[config.mk]
export PLATFORM = asap7
export DESIGN_NAME = memwb_stage
export DESIGN_NICKNAME = d
export VERILOG_FILES = /design/src/rtl/memwb_stage.sv
export SDC_FILE = /design/constraint.sdc
export NUM_CORES = 1
export LEC_CHECK = 0
export BUFFER_PORTS_ARGS = -buffer_cell BUFx2_ASAP7_75t_R
export CAP_MARGIN = 20
export CORE_MARGIN = 2.5
export CORE_UTILIZATION = 53
export CORNER = BC
export DETAILED_ROUTE_END_ITERATION = 7
export GPL_TIMING_DRIVEN = 1
export PLACE_DENSITY = 0.82
export RECOVER_POWER = 25
export SKIP_LAST_GASP = 1
export SYNTH_ARGS = -nofsm -noshare
export SYNTH_HDL_FRONTEND = slang
export SYNTH_SLANG_ARGS = --single-unit
[constraint.sdc]
# times in ps, capacitances in fF
create_clock -name clk -period 300 [get_ports clk]
set_clock_uncertainty 20 [all_clocks]
set_input_delay 15 -clock clk [delete_from_list [all_inputs] [get_ports clk]]
set_output_delay 15 -clock clk [all_outputs]
set_load 10 [all_outputs]
[src/rtl/memwb_stage.sv]
// memwb_stage: parametrised MEM/WB pipeline register with valid/ready handshake,
// flush, byte-offset load alignment, misalignment detection and a two-state FSM
// that parks a load until its data-memory response arrives.
//
// Optional feature: define MEMWB_FWD_EN to add the same-cycle forwarding outputs
// fwd_valid / fwd_rdn / fwd_rdd (combinational copies of next-edge rd_we/rdn/rdd).
//
// Ports:
//   clk, rstn          clock, asynchronous active-low reset
//   in_valid/in_ready  MEM-stage handshake (in_ready is combinational)
//   flush              kill the in-flight or incoming instruction
//   wbs                write-back select: 0 LB, 1 LH, 2 LW, 3 ALU, 4 LBU, 5 LHU
//   rdn_in, alu_out    destination register and ALU result
//   byte_off           load address low bits
//   mrd, mrd_valid     data-memory response
//   rdn, rdd, rd_we    registered register-file write port
//   misalign           one-cycle pulse when a misaligned load is suppressed
module memwb_stage #(
    parameter int unsigned WordSize    = 32,
    parameter int unsigned RegAddrBits = 5,
    parameter int unsigned OffBits     = $clog2(WordSize / 8)
) (
    input  logic                   clk,
    input  logic                   rstn,
    input  logic                   in_valid,
    output logic                   in_ready,
    input  logic                   flush,
    input  logic [2:0]             wbs,
    input  logic [RegAddrBits-1:0] rdn_in,
    input  logic [WordSize-1:0]    alu_out,
    input  logic [OffBits-1:0]     byte_off,
    input  logic [WordSize-1:0]    mrd,
    input  logic                   mrd_valid,
    output logic [RegAddrBits-1:0] rdn,
    output logic [WordSize-1:0]    rdd,
    output logic                   rd_we,
`ifdef MEMWB_FWD_EN
    output logic                   fwd_valid,
    output logic [RegAddrBits-1:0] fwd_rdn,
    output logic [WordSize-1:0]    fwd_rdd,
`endif
    output logic                   misalign
);

    localparam logic [2:0] WbsLb  = 3'd0;
    localparam logic [2:0] WbsLh  = 3'd1;
    localparam logic [2:0] WbsLw  = 3'd2;
    localparam logic [2:0] WbsAlu = 3'd3;
    localparam logic [2:0] WbsLbu = 3'd4;
    localparam logic [2:0] WbsLhu = 3'd5;

    typedef enum logic [0:0] {StIdle, StWait} state_e;

    state_e                 state_q, state_d;
    logic                   drop_q, drop_d;
    logic [2:0]             hold_wbs_q, hold_wbs_d;
    logic [RegAddrBits-1:0] hold_rdn_q, hold_rdn_d;
    logic [OffBits-1:0]     hold_off_q, hold_off_d;
    logic [RegAddrBits-1:0] rdn_q, rdn_d;
    logic [WordSize-1:0]    rdd_q, rdd_d;
    logic                   rd_we_q, rd_we_d;
    logic                   mis_q, mis_d;

    logic                   is_load;
    logic                   accept;
    logic                   retire;
    logic [2:0]             r_wbs;
    logic [RegAddrBits-1:0] r_rdn;
    logic [OffBits-1:0]     r_off;
    logic [15:0]            shifted16;
    logic [WordSize-1:0]    result;
    logic                   legal;
    logic                   mis;

    assign in_ready = (state_q == StIdle) && !drop_q;
    assign accept   = in_valid && in_ready && !flush;
    assign is_load  = (wbs == WbsLb) || (wbs == WbsLh) || (wbs == WbsLw) ||
                      (wbs == WbsLbu) || (wbs == WbsLhu);

    // Control: decide whether an instruction retires this cycle and which
    // fields (live inputs or held copies) describe it.
    always_comb begin
        state_d    = state_q;
        drop_d     = drop_q;
        hold_wbs_d = hold_wbs_q;
        hold_rdn_d = hold_rdn_q;
        hold_off_d = hold_off_q;
        retire     = 1'b0;
        r_wbs      = wbs;
        r_rdn      = rdn_in;
        r_off      = byte_off;
        unique case (state_q)
            StIdle: begin
                if (drop_q) begin
                    // Swallow the response of a flushed load.
                    if (mrd_valid) begin
                        drop_d = 1'b0;
                    end
                end else if (accept) begin
                    if (is_load && !mrd_valid) begin
                        state_d    = StWait;
                        hold_wbs_d = wbs;
                        hold_rdn_d = rdn_in;
                        hold_off_d = byte_off;
                    end else begin
                        retire = 1'b1;
                    end
                end
            end
            StWait: begin
                r_wbs = hold_wbs_q;
                r_rdn = hold_rdn_q;
                r_off = hold_off_q;
                if (flush) begin
                    // A response arriving with the flush is the one being killed.
                    state_d = StIdle;
                    drop_d  = !mrd_valid;
                end else if (mrd_valid) begin
                    state_d = StIdle;
                    retire  = 1'b1;
                end
            end
            default: state_d = StIdle;
        endcase
    end

    // Datapath: alignment, extension and misalignment for the retiring op.
    always_comb begin
        shifted16 = 16'(mrd >> {r_off, 3'b000});
        legal     = 1'b1;
        case (r_wbs)
            WbsLb:   result = {{(WordSize - 8){shifted16[7]}}, shifted16[7:0]};
            WbsLh:   result = {{(WordSize - 16){shifted16[15]}}, shifted16};
            WbsLw:   result = mrd;
            WbsAlu:  result = alu_out;
            WbsLbu:  result = {{(WordSize - 8){1'b0}}, shifted16[7:0]};
            WbsLhu:  result = {{(WordSize - 16){1'b0}}, shifted16};
            default: begin
                result = '0;
                legal  = 1'b0;
            end
        endcase
        mis = 1'b0;
        if (r_wbs == WbsLh || r_wbs == WbsLhu) begin
            mis = r_off[0] || (r_off == OffBits'(WordSize / 8 - 1));
        end else if (r_wbs == WbsLw) begin
            mis = (r_off != '0);
        end
    end

    // Next-edge write-port values; x0 keeps its data registered but never writes.
    always_comb begin
        rd_we_d = 1'b0;
        mis_d   = 1'b0;
        rdn_d   = rdn_q;
        rdd_d   = rdd_q;
        if (retire) begin
            if (mis) begin
                mis_d = 1'b1;
            end else begin
                rdn_d   = r_rdn;
                rdd_d   = result;
                rd_we_d = legal && (r_rdn != '0);
            end
        end
    end

    always_ff @(posedge clk or negedge rstn) begin
        if (!rstn) begin
            state_q    <= StIdle;
            drop_q     <= 1'b0;
            hold_wbs_q <= '0;
            hold_rdn_q <= '0;
            hold_off_q <= '0;
            rdn_q      <= '0;
            rdd_q      <= '0;
            rd_we_q    <= 1'b0;
            mis_q      <= 1'b0;
        end else begin
            state_q    <= state_d;
            drop_q     <= drop_d;
            hold_wbs_q <= hold_wbs_d;
            hold_rdn_q <= hold_rdn_d;
            hold_off_q <= hold_off_d;
            rdn_q      <= rdn_d;
            rdd_q      <= rdd_d;
            rd_we_q    <= rd_we_d;
            mis_q      <= mis_d;
        end
    end

    assign rdn      = rdn_q;
    assign rdd      = rdd_q;
    assign rd_we    = rd_we_q;
    assign misalign = mis_q;

`ifdef MEMWB_FWD_EN
    assign fwd_valid = rd_we_d;
    assign fwd_rdn   = rdn_d;
    assign fwd_rdd   = rdd_d;
`endif

endmodule

==> results of run 1 <==
state kept, by name, indices dropped and copies added (netlist names):
register / flops
hold_wbs_q: 3
hold_rdn_q: 5
rdd: 32
state_q: 1
drop_q: 1
rdn: 5
misalign: 1
rd_we: 1
hold_off_q: 2
power groups by stage:
stage / registers (mW) / clock network (mW) / logic (mW)
finish: 0.421 / 0.139 / 0.760
global route: 0.426 / 0.145 / 0.786
CTS: 0.419 / 0.140 / 0.723
detailed placement: 0.426 / 0 / 0.640
global placement: 0.426 / 0 / 0.634
floorplan: 0.417 / 0 / 0.499
critical path, delay by kind of cell (launching register included):
family	cells	cell delay, ps
buf+inv	3	66
compound gates	1	17
simple gates	5	122
flops	1	48
per-layer routing:
metal | wire [µm] | GRT usage [%] | vias up
M7 | 0 | 0 | -
M6 | 0 | 0 | 0
M5 | 182 | 5.022 | 2
M4 | 270 | 3.342 | 145
M3 | 795 | 16.72 | 601
M2 | 456 | 17.33 | 2721
M1 | - | - | 1930
per-stage QoR:
step,hold WS (ps),total power [mW],worst slack (ps),cell area (µm²)
5_1_grt,0.7694,1.356,2.073,75.42
3_3_place_gp,5.872,1.060,30.04,61.57
6_report,0.3815,1.321,2.493,75.42
4_1_cts,-20.55,1.282,9.589,71.19
3_5_place_dp,6.559,1.067,27.10,61.57
2_1_floorplan,-21.90,0.9164,31.60,51.57
what timing repair did:
| action | 4_1_cts | 5_1_grt |
|---|---|---|
| endpoints found under the setup margin | 0 | 13 |
| endpoints found under the hold margin | 102 | 83 |
| resized for setup | 0 | 2 |
| hold buffers | 121 | 57 |
layout by cell type (no fill, tap or decap), drive strengths merged:
master	synthesis	layout
AOI211	1	1
OA21	34	34
OAI22	2	2
DFFASRHQN	51	51
AOI221	1	1
OR4	1	1
AO22	8	8
AO221	23	23
NAND2	39	39
AOI22	32	32
TIEHI	1	51
AOI21	3	3
INV	46	47
AND3	26	26
OR5	1	1
OA211	11	11
OR3	2	2
BUF	26	320
OR2	4	4
AND5	1	1
AND2	6	6
AO32	1	1
AO21	22	22
NOR3	1	1
NOR2	8	8
OA22	2	2
AND4	5	5
cells by family after synthesis:
logic type             count (synthesis)  synth area share [%]
AO/OA/AOI/OAI                        140                 34.78
buffers and inverters                 72                 8.533
flip-flops                            51                 39.15
other                                  1               0.08857
AND/OR/NAND/NOR                       94                 17.45
how the worst max path moves through the flow:
stage                       from                  end  slack [ps]  depth (start not counted)
3_5_place_dp   state_q$_DFF_PN0_  rdd[10]$_DFFE_PN0P_          27                          8
3_3_place_gp   state_q$_DFF_PN0_  rdd[12]$_DFFE_PN0P_          30                          8
5_1_grt        state_q$_DFF_PN0_   rdd[5]$_DFFE_PN0P_           2                          9
4_1_cts        state_q$_DFF_PN0_  rdd[24]$_DFFE_PN0P_          10                          9
6_report       state_q$_DFF_PN0_   rdd[5]$_DFFE_PN0P_           2                          9
2_1_floorplan  state_q$_DFF_PN0_  rdd[19]$_DFFE_PN0P_          32                         10
cell type report:
type / count / share of cell area, %
Sequential cell: 51 / 25.63
Inverter: 46 / 2.668
Multi-Input combinational cell: 234 / 34.24
Timing Repair Buffer: 313 / 30.74
Tie cell: 51 / 2.958
Clock buffer: 7 / 0.9472
Tap cell: 70 / 2.706
Clock inverter: 1 / 0.1160
==> impl_summary.md, run 1 <==
Status
The run finished with clean final reports.

Synthesis
In this run the cell area of the synthesized design comes to 49.38 µm². The most frequent cell after synthesis is DFFASRHQNx1_ASAP7_75t_R. The commonest cells after synthesis are DFFASRHQNx1_ASAP7_75t_R, INVx1_ASAP7_75t_R, NAND2x1_ASAP7_75t_R, OA21x2_ASAP7_75t_R, AOI22x1_ASAP7_75t_R. Of the synthesized area, sequential elements account for 39.15%. By area the synthesized netlist is led by DFFASRHQNx1_ASAP7_75t_R, AOI22x1_ASAP7_75t_R, OA21x2_ASAP7_75t_R, AO221x1_ASAP7_75t_R, NAND2x1_ASAP7_75t_R. The number of unique standard cell types used by synthesis is 30. A synthesized cell averages 0.1379 µm². The share of flip-flops with an asynchronous set or reset is 100.0%. In the synthesized netlist the dominant register cell turns out to be DFFASRHQNx1_ASAP7_75t_R. For this run, the number of Yosys warnings is 1. The cell taking the most area after synthesis is DFFASRHQNx1_ASAP7_75t_R.

The top cell type by area accounts for between 30% and 40% of the synthesized area. The cell count after synthesis came out at roughly 360. Counting flops and latches in the post-synthesis netlist gives 51.

Setup path
The worst setup path is captured at a flip-flop. STA puts the critical path data required time at 312 ps. The reg2reg setup slack is 2 ps. The number of cell instances on the worst register-to-register path is 9. The cell with the largest stage delay on the worst path is DFFASRHQNx1_ASAP7_75t_R. STA classifies the critical path startpoint as a flip-flop.

The signal on the critical path passes through BUFx3 -> OR2x2 -> AND2x2 -> AND3x1 -> OR4x2 -> BUFx10 -> NAND2x1 -> OA21x2 -> BUFx2. STA puts the critical path data arrival time at 310 ps. The delay of the slowest cell on the worst path is between 40 and 50 ps. In this run the critical register-to-register path is launched from state_q$_DFF_PN0_. The worst reg2reg path endpoint is rdd[5]$_DFFE_PN0P_.

Of all nets on the critical path, the largest fanout is 37. The category of the most critical setup path is flip-flop to flip-flop.

Routing
The detail route stage leaves a number of antenna-violating nets equal to 0. For this run, design rule violations remaining after detail routing come to 0. For this block, the initial DRC count from the detailed router was between 150 and 200. The final wirelength is 1705 µm. In the routed layout, each cell is associated on average with a via count of 6.984. The first detailed-routing pass took 4 iterations. The routed wire length per instance is 2.206 µm. The overall via count from detail_route is around 5400.

Cells and area
The number of nets in the layout is 781. The post-route netlist has 54.48% of its cells at a drive strength greater than 1. The number of diodes is 0.

The non-filler instance count after layout is 773. Cells fill 83.03% of the core in the end. The number of inserted filler cells in the final layout is 375. Compared with the post-synthesis result, the final layout area differs by 52.73%. The area taken by flip-flops and latches is 19.33 µm². The area of the multi-input gates is 25.82 µm².

Placed design
The number of port buffers is 118. Counting tap cells, the placed design contains a total of just under 600 instances. At the end of routability-driven placement, the weighted congestion stood at 0.5890. Detailed placement finished with a half-perimeter wire length of 1126 µm.

Global route
The first global-routing pass estimated 2404 µm of wire. The via count of the first global-routing pass came to 4614. The largest net degree at the start of global routing is 52. The leftover overflow at the end of global routing is 0. The total routing usage reported by global routing is 8.636%.

STA
The worst path in the final design needs a cycle of 297.5 ps, including I/O delays and setup. The max-slew violation count is 0. The slew at the pin closest to its max-slew limit is 106.7 ps.

Setup violations remaining at the end of the flow were counted as 0. The final worst-path cycle share is 99.17%. Setup repair after global routing left no endpoint under its margin. Derived from the worst setup path, the maximum achievable clock frequency is 3.361 GHz.

Setup total negative slack on the finished layout was measured at 0 ps. Measured against its own limit, the worst slew margin works out to between 60 and 70%. The hold violation count in the final report is 0.

Die
The overall die height is ~15 µm. The region available for standard cell placement spans 90.83 µm². Pin placement for this block handled 119 I/O pins.

The x dimension of the die is 14.65 µm. The row count is 35. The area of the die is 214.7 µm². The starting utilization of the core area is 54.37%.

Run
The max-cap violation count is 0.

Clocking
The clock tree root driver cell is BUFx2_ASAP7_75t_R. The TritonCTS clock tree is done. Clock latency on the worst-skew pair, taken at its later pin, is between 40 and 50 ps. The total number of clock tree sinks is 51.

The buffers inserted during post-CTS setup optimization is 0. The deepest clock path buffer count is 2. The clock tree synthesis step divided the H-tree into 2 levels. The clock-pin slew reported for the worst setup and hold paths after clock tree synthesis is 36 ps. The number of buffers created by CTS is 5.

Power
The share of total power dissipated in sequential elements is 31.9%. In this run switching power makes up 45.54% of total power. The maximum vdd ir drop is just under 8 mV. Internal power comes to between 0.7 and 0.8 mW.

The clock network is responsible for 10.6% of the overall power. Power spread over the standard cell area amounts to 17510 mW/mm². The combinational share of power is between 50% and 60%.

The leakage power of the design is 39.98 nW. The analysis attributes to net switching a power of 0.6015 mW.

Worst hold path
The type of the most critical hold path is primary input to asynchronous set/reset pin.
Power figures use the tool's default switching activity.
==> run 2: changes to the inputs <==
--- a/config.mk
+++ b/config.mk
@@ -10,6 +10,8 @@
 export CORE_MARGIN = 2.5
 export CORE_UTILIZATION = 53
 export CORNER = BC
+export CTS_BUF_LIST = BUFx8_ASAP7_75t_R BUFx16f_ASAP7_75t_R
+export CTS_CLUSTER_DIAMETER = 8
 export DETAILED_ROUTE_END_ITERATION = 7
 export GPL_TIMING_DRIVEN = 1
 export PLACE_DENSITY = 0.82
==> impl_summary.md, run 2 (same netlist as run 1, synthesis figures left out) <==
Die
The overall die height came to 14.65 µm (unchanged). The starting utilization of the core area is 54.37% (unchanged). The core box area is 90.83 µm² (unchanged). The area of the die is 214.7 µm² (unchanged).

The I/O pin total is 119 (unchanged). The x dimension of the die is 14.65 µm (unchanged). The row count is 35 (unchanged).

Worst hold path
The type of the most critical hold path was primary input to asynchronous set/reset pin (unchanged).

Setup path
The cell with the largest stage delay on the worst path was DFFASRHQNx1_ASAP7_75t_R (unchanged). The endpoint kind of the worst setup timing path is a flip-flop (unchanged). The category of the most critical setup path is flip-flop to flip-flop (unchanged). The kind of start point of the critical path is a flip-flop (unchanged). In this design, the critical path's most frequently occurring cell is BUFx3_ASAP7_75t_R. The launch point of the worst reg-to-reg path is state_q$_DFF_PN0_ (unchanged). The worst reg2reg path endpoint is rdd[22]$_DFFE_PN0P_ (was rdd[5]$_DFFE_PN0P_). The maximum fanout encountered on the critical timing path came to 17 (was 37).

The required time at the worst-slack endpoint is 305 ps (was 312 ps). The endpoint arrival time on the critical path came to 296 ps (was 310 ps). The beginning of the critical path was state_q$_DFF_PN0_ (unchanged). Series of cell instances along the critical path: BUFx3 -> OR2x2 -> NAND2x2 -> AND4x1 -> OR4x2 -> AOI211x1 -> BUFx3 -> AOI22x1 -> BUFx2 (was BUFx3 -> OR2x2 -> AND2x2 -> AND3x1 -> OR4x2 -> BUFx10 -> NAND2x1 -> OA21x2 -> BUFx2). The number of buffers and inverters on the critical path is 3 (unchanged). The number of cell instances on the worst register-to-register path came to 9 (unchanged). The dominant delay contributor by cell family on the critical path was simple AND/OR/NAND/NOR gates (unchanged). The reg2reg setup slack came to 9 ps (was 2 ps). The delay of the slowest cell on the worst path is 43 ps (was 48 ps).

Clocking
The number of buffers created by CTS was 5 (unchanged). The deepest clock path buffer count is 2 (unchanged). The clock-pin slew reported for the worst setup and hold paths after clock tree synthesis is 14 ps (was 36 ps).

The maximum level of the CTS H-tree is 2 (unchanged). The total number of clock tree sinks is 51 (unchanged). The TritonCTS clock tree is done (unchanged).

The insertion delay of the later-clocked pin in the worst-skew pair is 38 ps (was 44 ps). The clock tree root driver cell is BUFx8_ASAP7_75t_R (was BUFx2_ASAP7_75t_R). The buffers inserted during post-CTS setup optimization was 0 (unchanged).

Routing
The final wirelength is 1587 µm (was 1705 µm). The number of remaining DRC errors came to 0 (unchanged). The routed wire length per instance was 2.168 µm (was 2.206 µm). The wire length on M4 is 252 µm (was 270 µm). The via count normalized by instance count was 6.911 (was 6.984). The total routed wire length on the M2 layer is 446 µm (was 456 µm). The overall via count from detail_route is 5059 (was 5399). The residual antenna-violating net count after detailed routing is 0 (unchanged). The routed length on M3 is 707 µm (was 795 µm). The detailed router's first-iteration violation count is 276 (was 199). The total iterations of the first detailed-routing run is 4 (unchanged).

Placed design
The number of port buffers was 118 (unchanged). The post-place setup slack is 27.10 ps (unchanged). The estimated wirelength of the detail-placed design is 1126 µm (unchanged).

The placed instance area is 61.57 µm² (unchanged). The global placement routability congestion is 0.5890 (unchanged).

Global route
The fraction of M2 tracks used by global routing was 17.06% (was 17.33%). The M4 usage in global routing was 3.305% (was 3.342%). The global-route wire length before repair is 2368 µm (was 2404 µm). The total routing usage reported by global routing is 8.485% (was 8.636%). The M3 track utilization from global routing is 16.13% (was 16.72%). The most used routing layer is M2 (unchanged).

The via count of the first global-routing pass came to 4565 (was 4614). The largest net degree at the start of global routing is 52 (unchanged). The leftover overflow at the end of global routing is 0 (unchanged).

STA
The max-slew headroom at the worst pin is 43.40% (was 66.65%). The hold violation count in the final report is 14 (was 0). The final worst-path cycle share is 97.11% (was 99.17%). The final setup slack of the worst path is 8.659 ps (was 2.493 ps). The achievable clock frequency came to 3.432 GHz (was 3.361 GHz). The slew at the pin closest to its max-slew limit is 181.1 ps (was 106.7 ps). The max-slew violation count came to 0 (unchanged). The final setup violation count was 0 (unchanged). The minimum clock period is 291.3 ps (was 297.5 ps). The setup TNS is 0 ps (unchanged).

The smallest hold slack is -5.769 ps (was 0.3815 ps). RSZ-0062 raised after global routing: false (unchanged).

Run
The max-cap violation count was 0 (unchanged).

Cells and area
The number of inserted filler cells in the final layout is 432 (was 375). The area growth from synthesis to layout came to 47.60% (was 52.73%). The most common cell after layout, fill and taps aside is BUFx2_ASAP7_75t_R (unchanged).

Commonest cells after routing, fill and taps aside: BUFx2_ASAP7_75t_R, DFFASRHQNx1_ASAP7_75t_R, TIEHIx1_ASAP7_75t_R, INVx1_ASAP7_75t_R, NAND2x1_ASAP7_75t_R (unchanged). The number of diodes was 0 (unchanged). The ratio of cells with drive above 1 in the final layout came to 51.66% (was 54.48%).

The final cell utilization of the core is 80.24% (was 83.03%). The number of nets in the layout is 740 (was 781). The number of flip-flops under the largest register name is 32 (unchanged).

The post-route standard cell area excluding fillers is 72.89 µm² (was 75.42 µm²).

Status
Outcome: complete, but fails checks (was finished clean). The final reports fail on negative hold slack.

Power
The maximum vdd ir drop is 7.306 mV (was 7.799 mV). The post-route total power is 1.339 mW (was 1.321 mW). The leakage power of the design is 38.49 nW (was 39.98 nW). The power per cell area is 18380 mW/mm² (was 17510 mW/mm²).
## run 2: changes by cell type in the layout (fill, tap and decap cells not counted), sizes merged
cell / change
BUF: -41
## run 2: how the worst max path moves through the flow
stage | to | cells after the start | slack (ps)
after floorplan | rdd[19]$_DFFE_PN0P_ | 10 | 32
after global placement | rdd[12]$_DFFE_PN0P_ | 8 | 30
after detailed placement | rdd[10]$_DFFE_PN0P_ | 8 | 27
after CTS | rdd[24]$_DFFE_PN0P_ | 9 | 13
after global routing | rdd[21]$_DFFE_PN0P_ | 9 | 8
final | rdd[22]$_DFFE_PN0P_ | 9 | 9
## run 2: stage by stage
step	instances	hold WS, ps
2_1_floorplan	408	-21.90
3_3_place_gp	587	5.872
3_5_place_dp	587	6.559
4_1_cts	717	-11.55
5_1_grt	732	-0.6445
6_report	732	-5.769
## run 2: final cells by class
cell class,count,area [µm²],share of cell area [%]
Tie cell,51,2.231,3.061
Tap cell,70,2.041,2.801
Clock inverter,1,0.08748,0.1200
Sequential cell,51,19.33,26.53
Clock buffer,7,1.225,1.680
Inverter,46,2.012,2.761
Timing Repair Buffer,272,20.14,27.63
Multi-Input combinational cell,234,25.82,35.43
## run 2: metal layers
metal | up-vias | share of wire [%]
M1 | 1848 | -
M2 | 2564 | 28
M3 | 525 | 45
M4 | 122 | 16
M5 | 0 | 11
M6 | 0 | 0
M7 | - | 0
## run 2: where the power goes
part           leakage (nW)  internal [mW]  switching [mW]  total, mW
Sequential             6.14          0.354          0.0673      0.422
Combinational          31.2          0.288           0.436      0.724
Clock                  1.13          0.108          0.0856      0.193
## run 2: repair_timing
action                                  CTS  global route
hold buffers                            122            15
hold endpoints to repair                102            37
resized for setup                         0             1
endpoints found under the setup margin    0             1
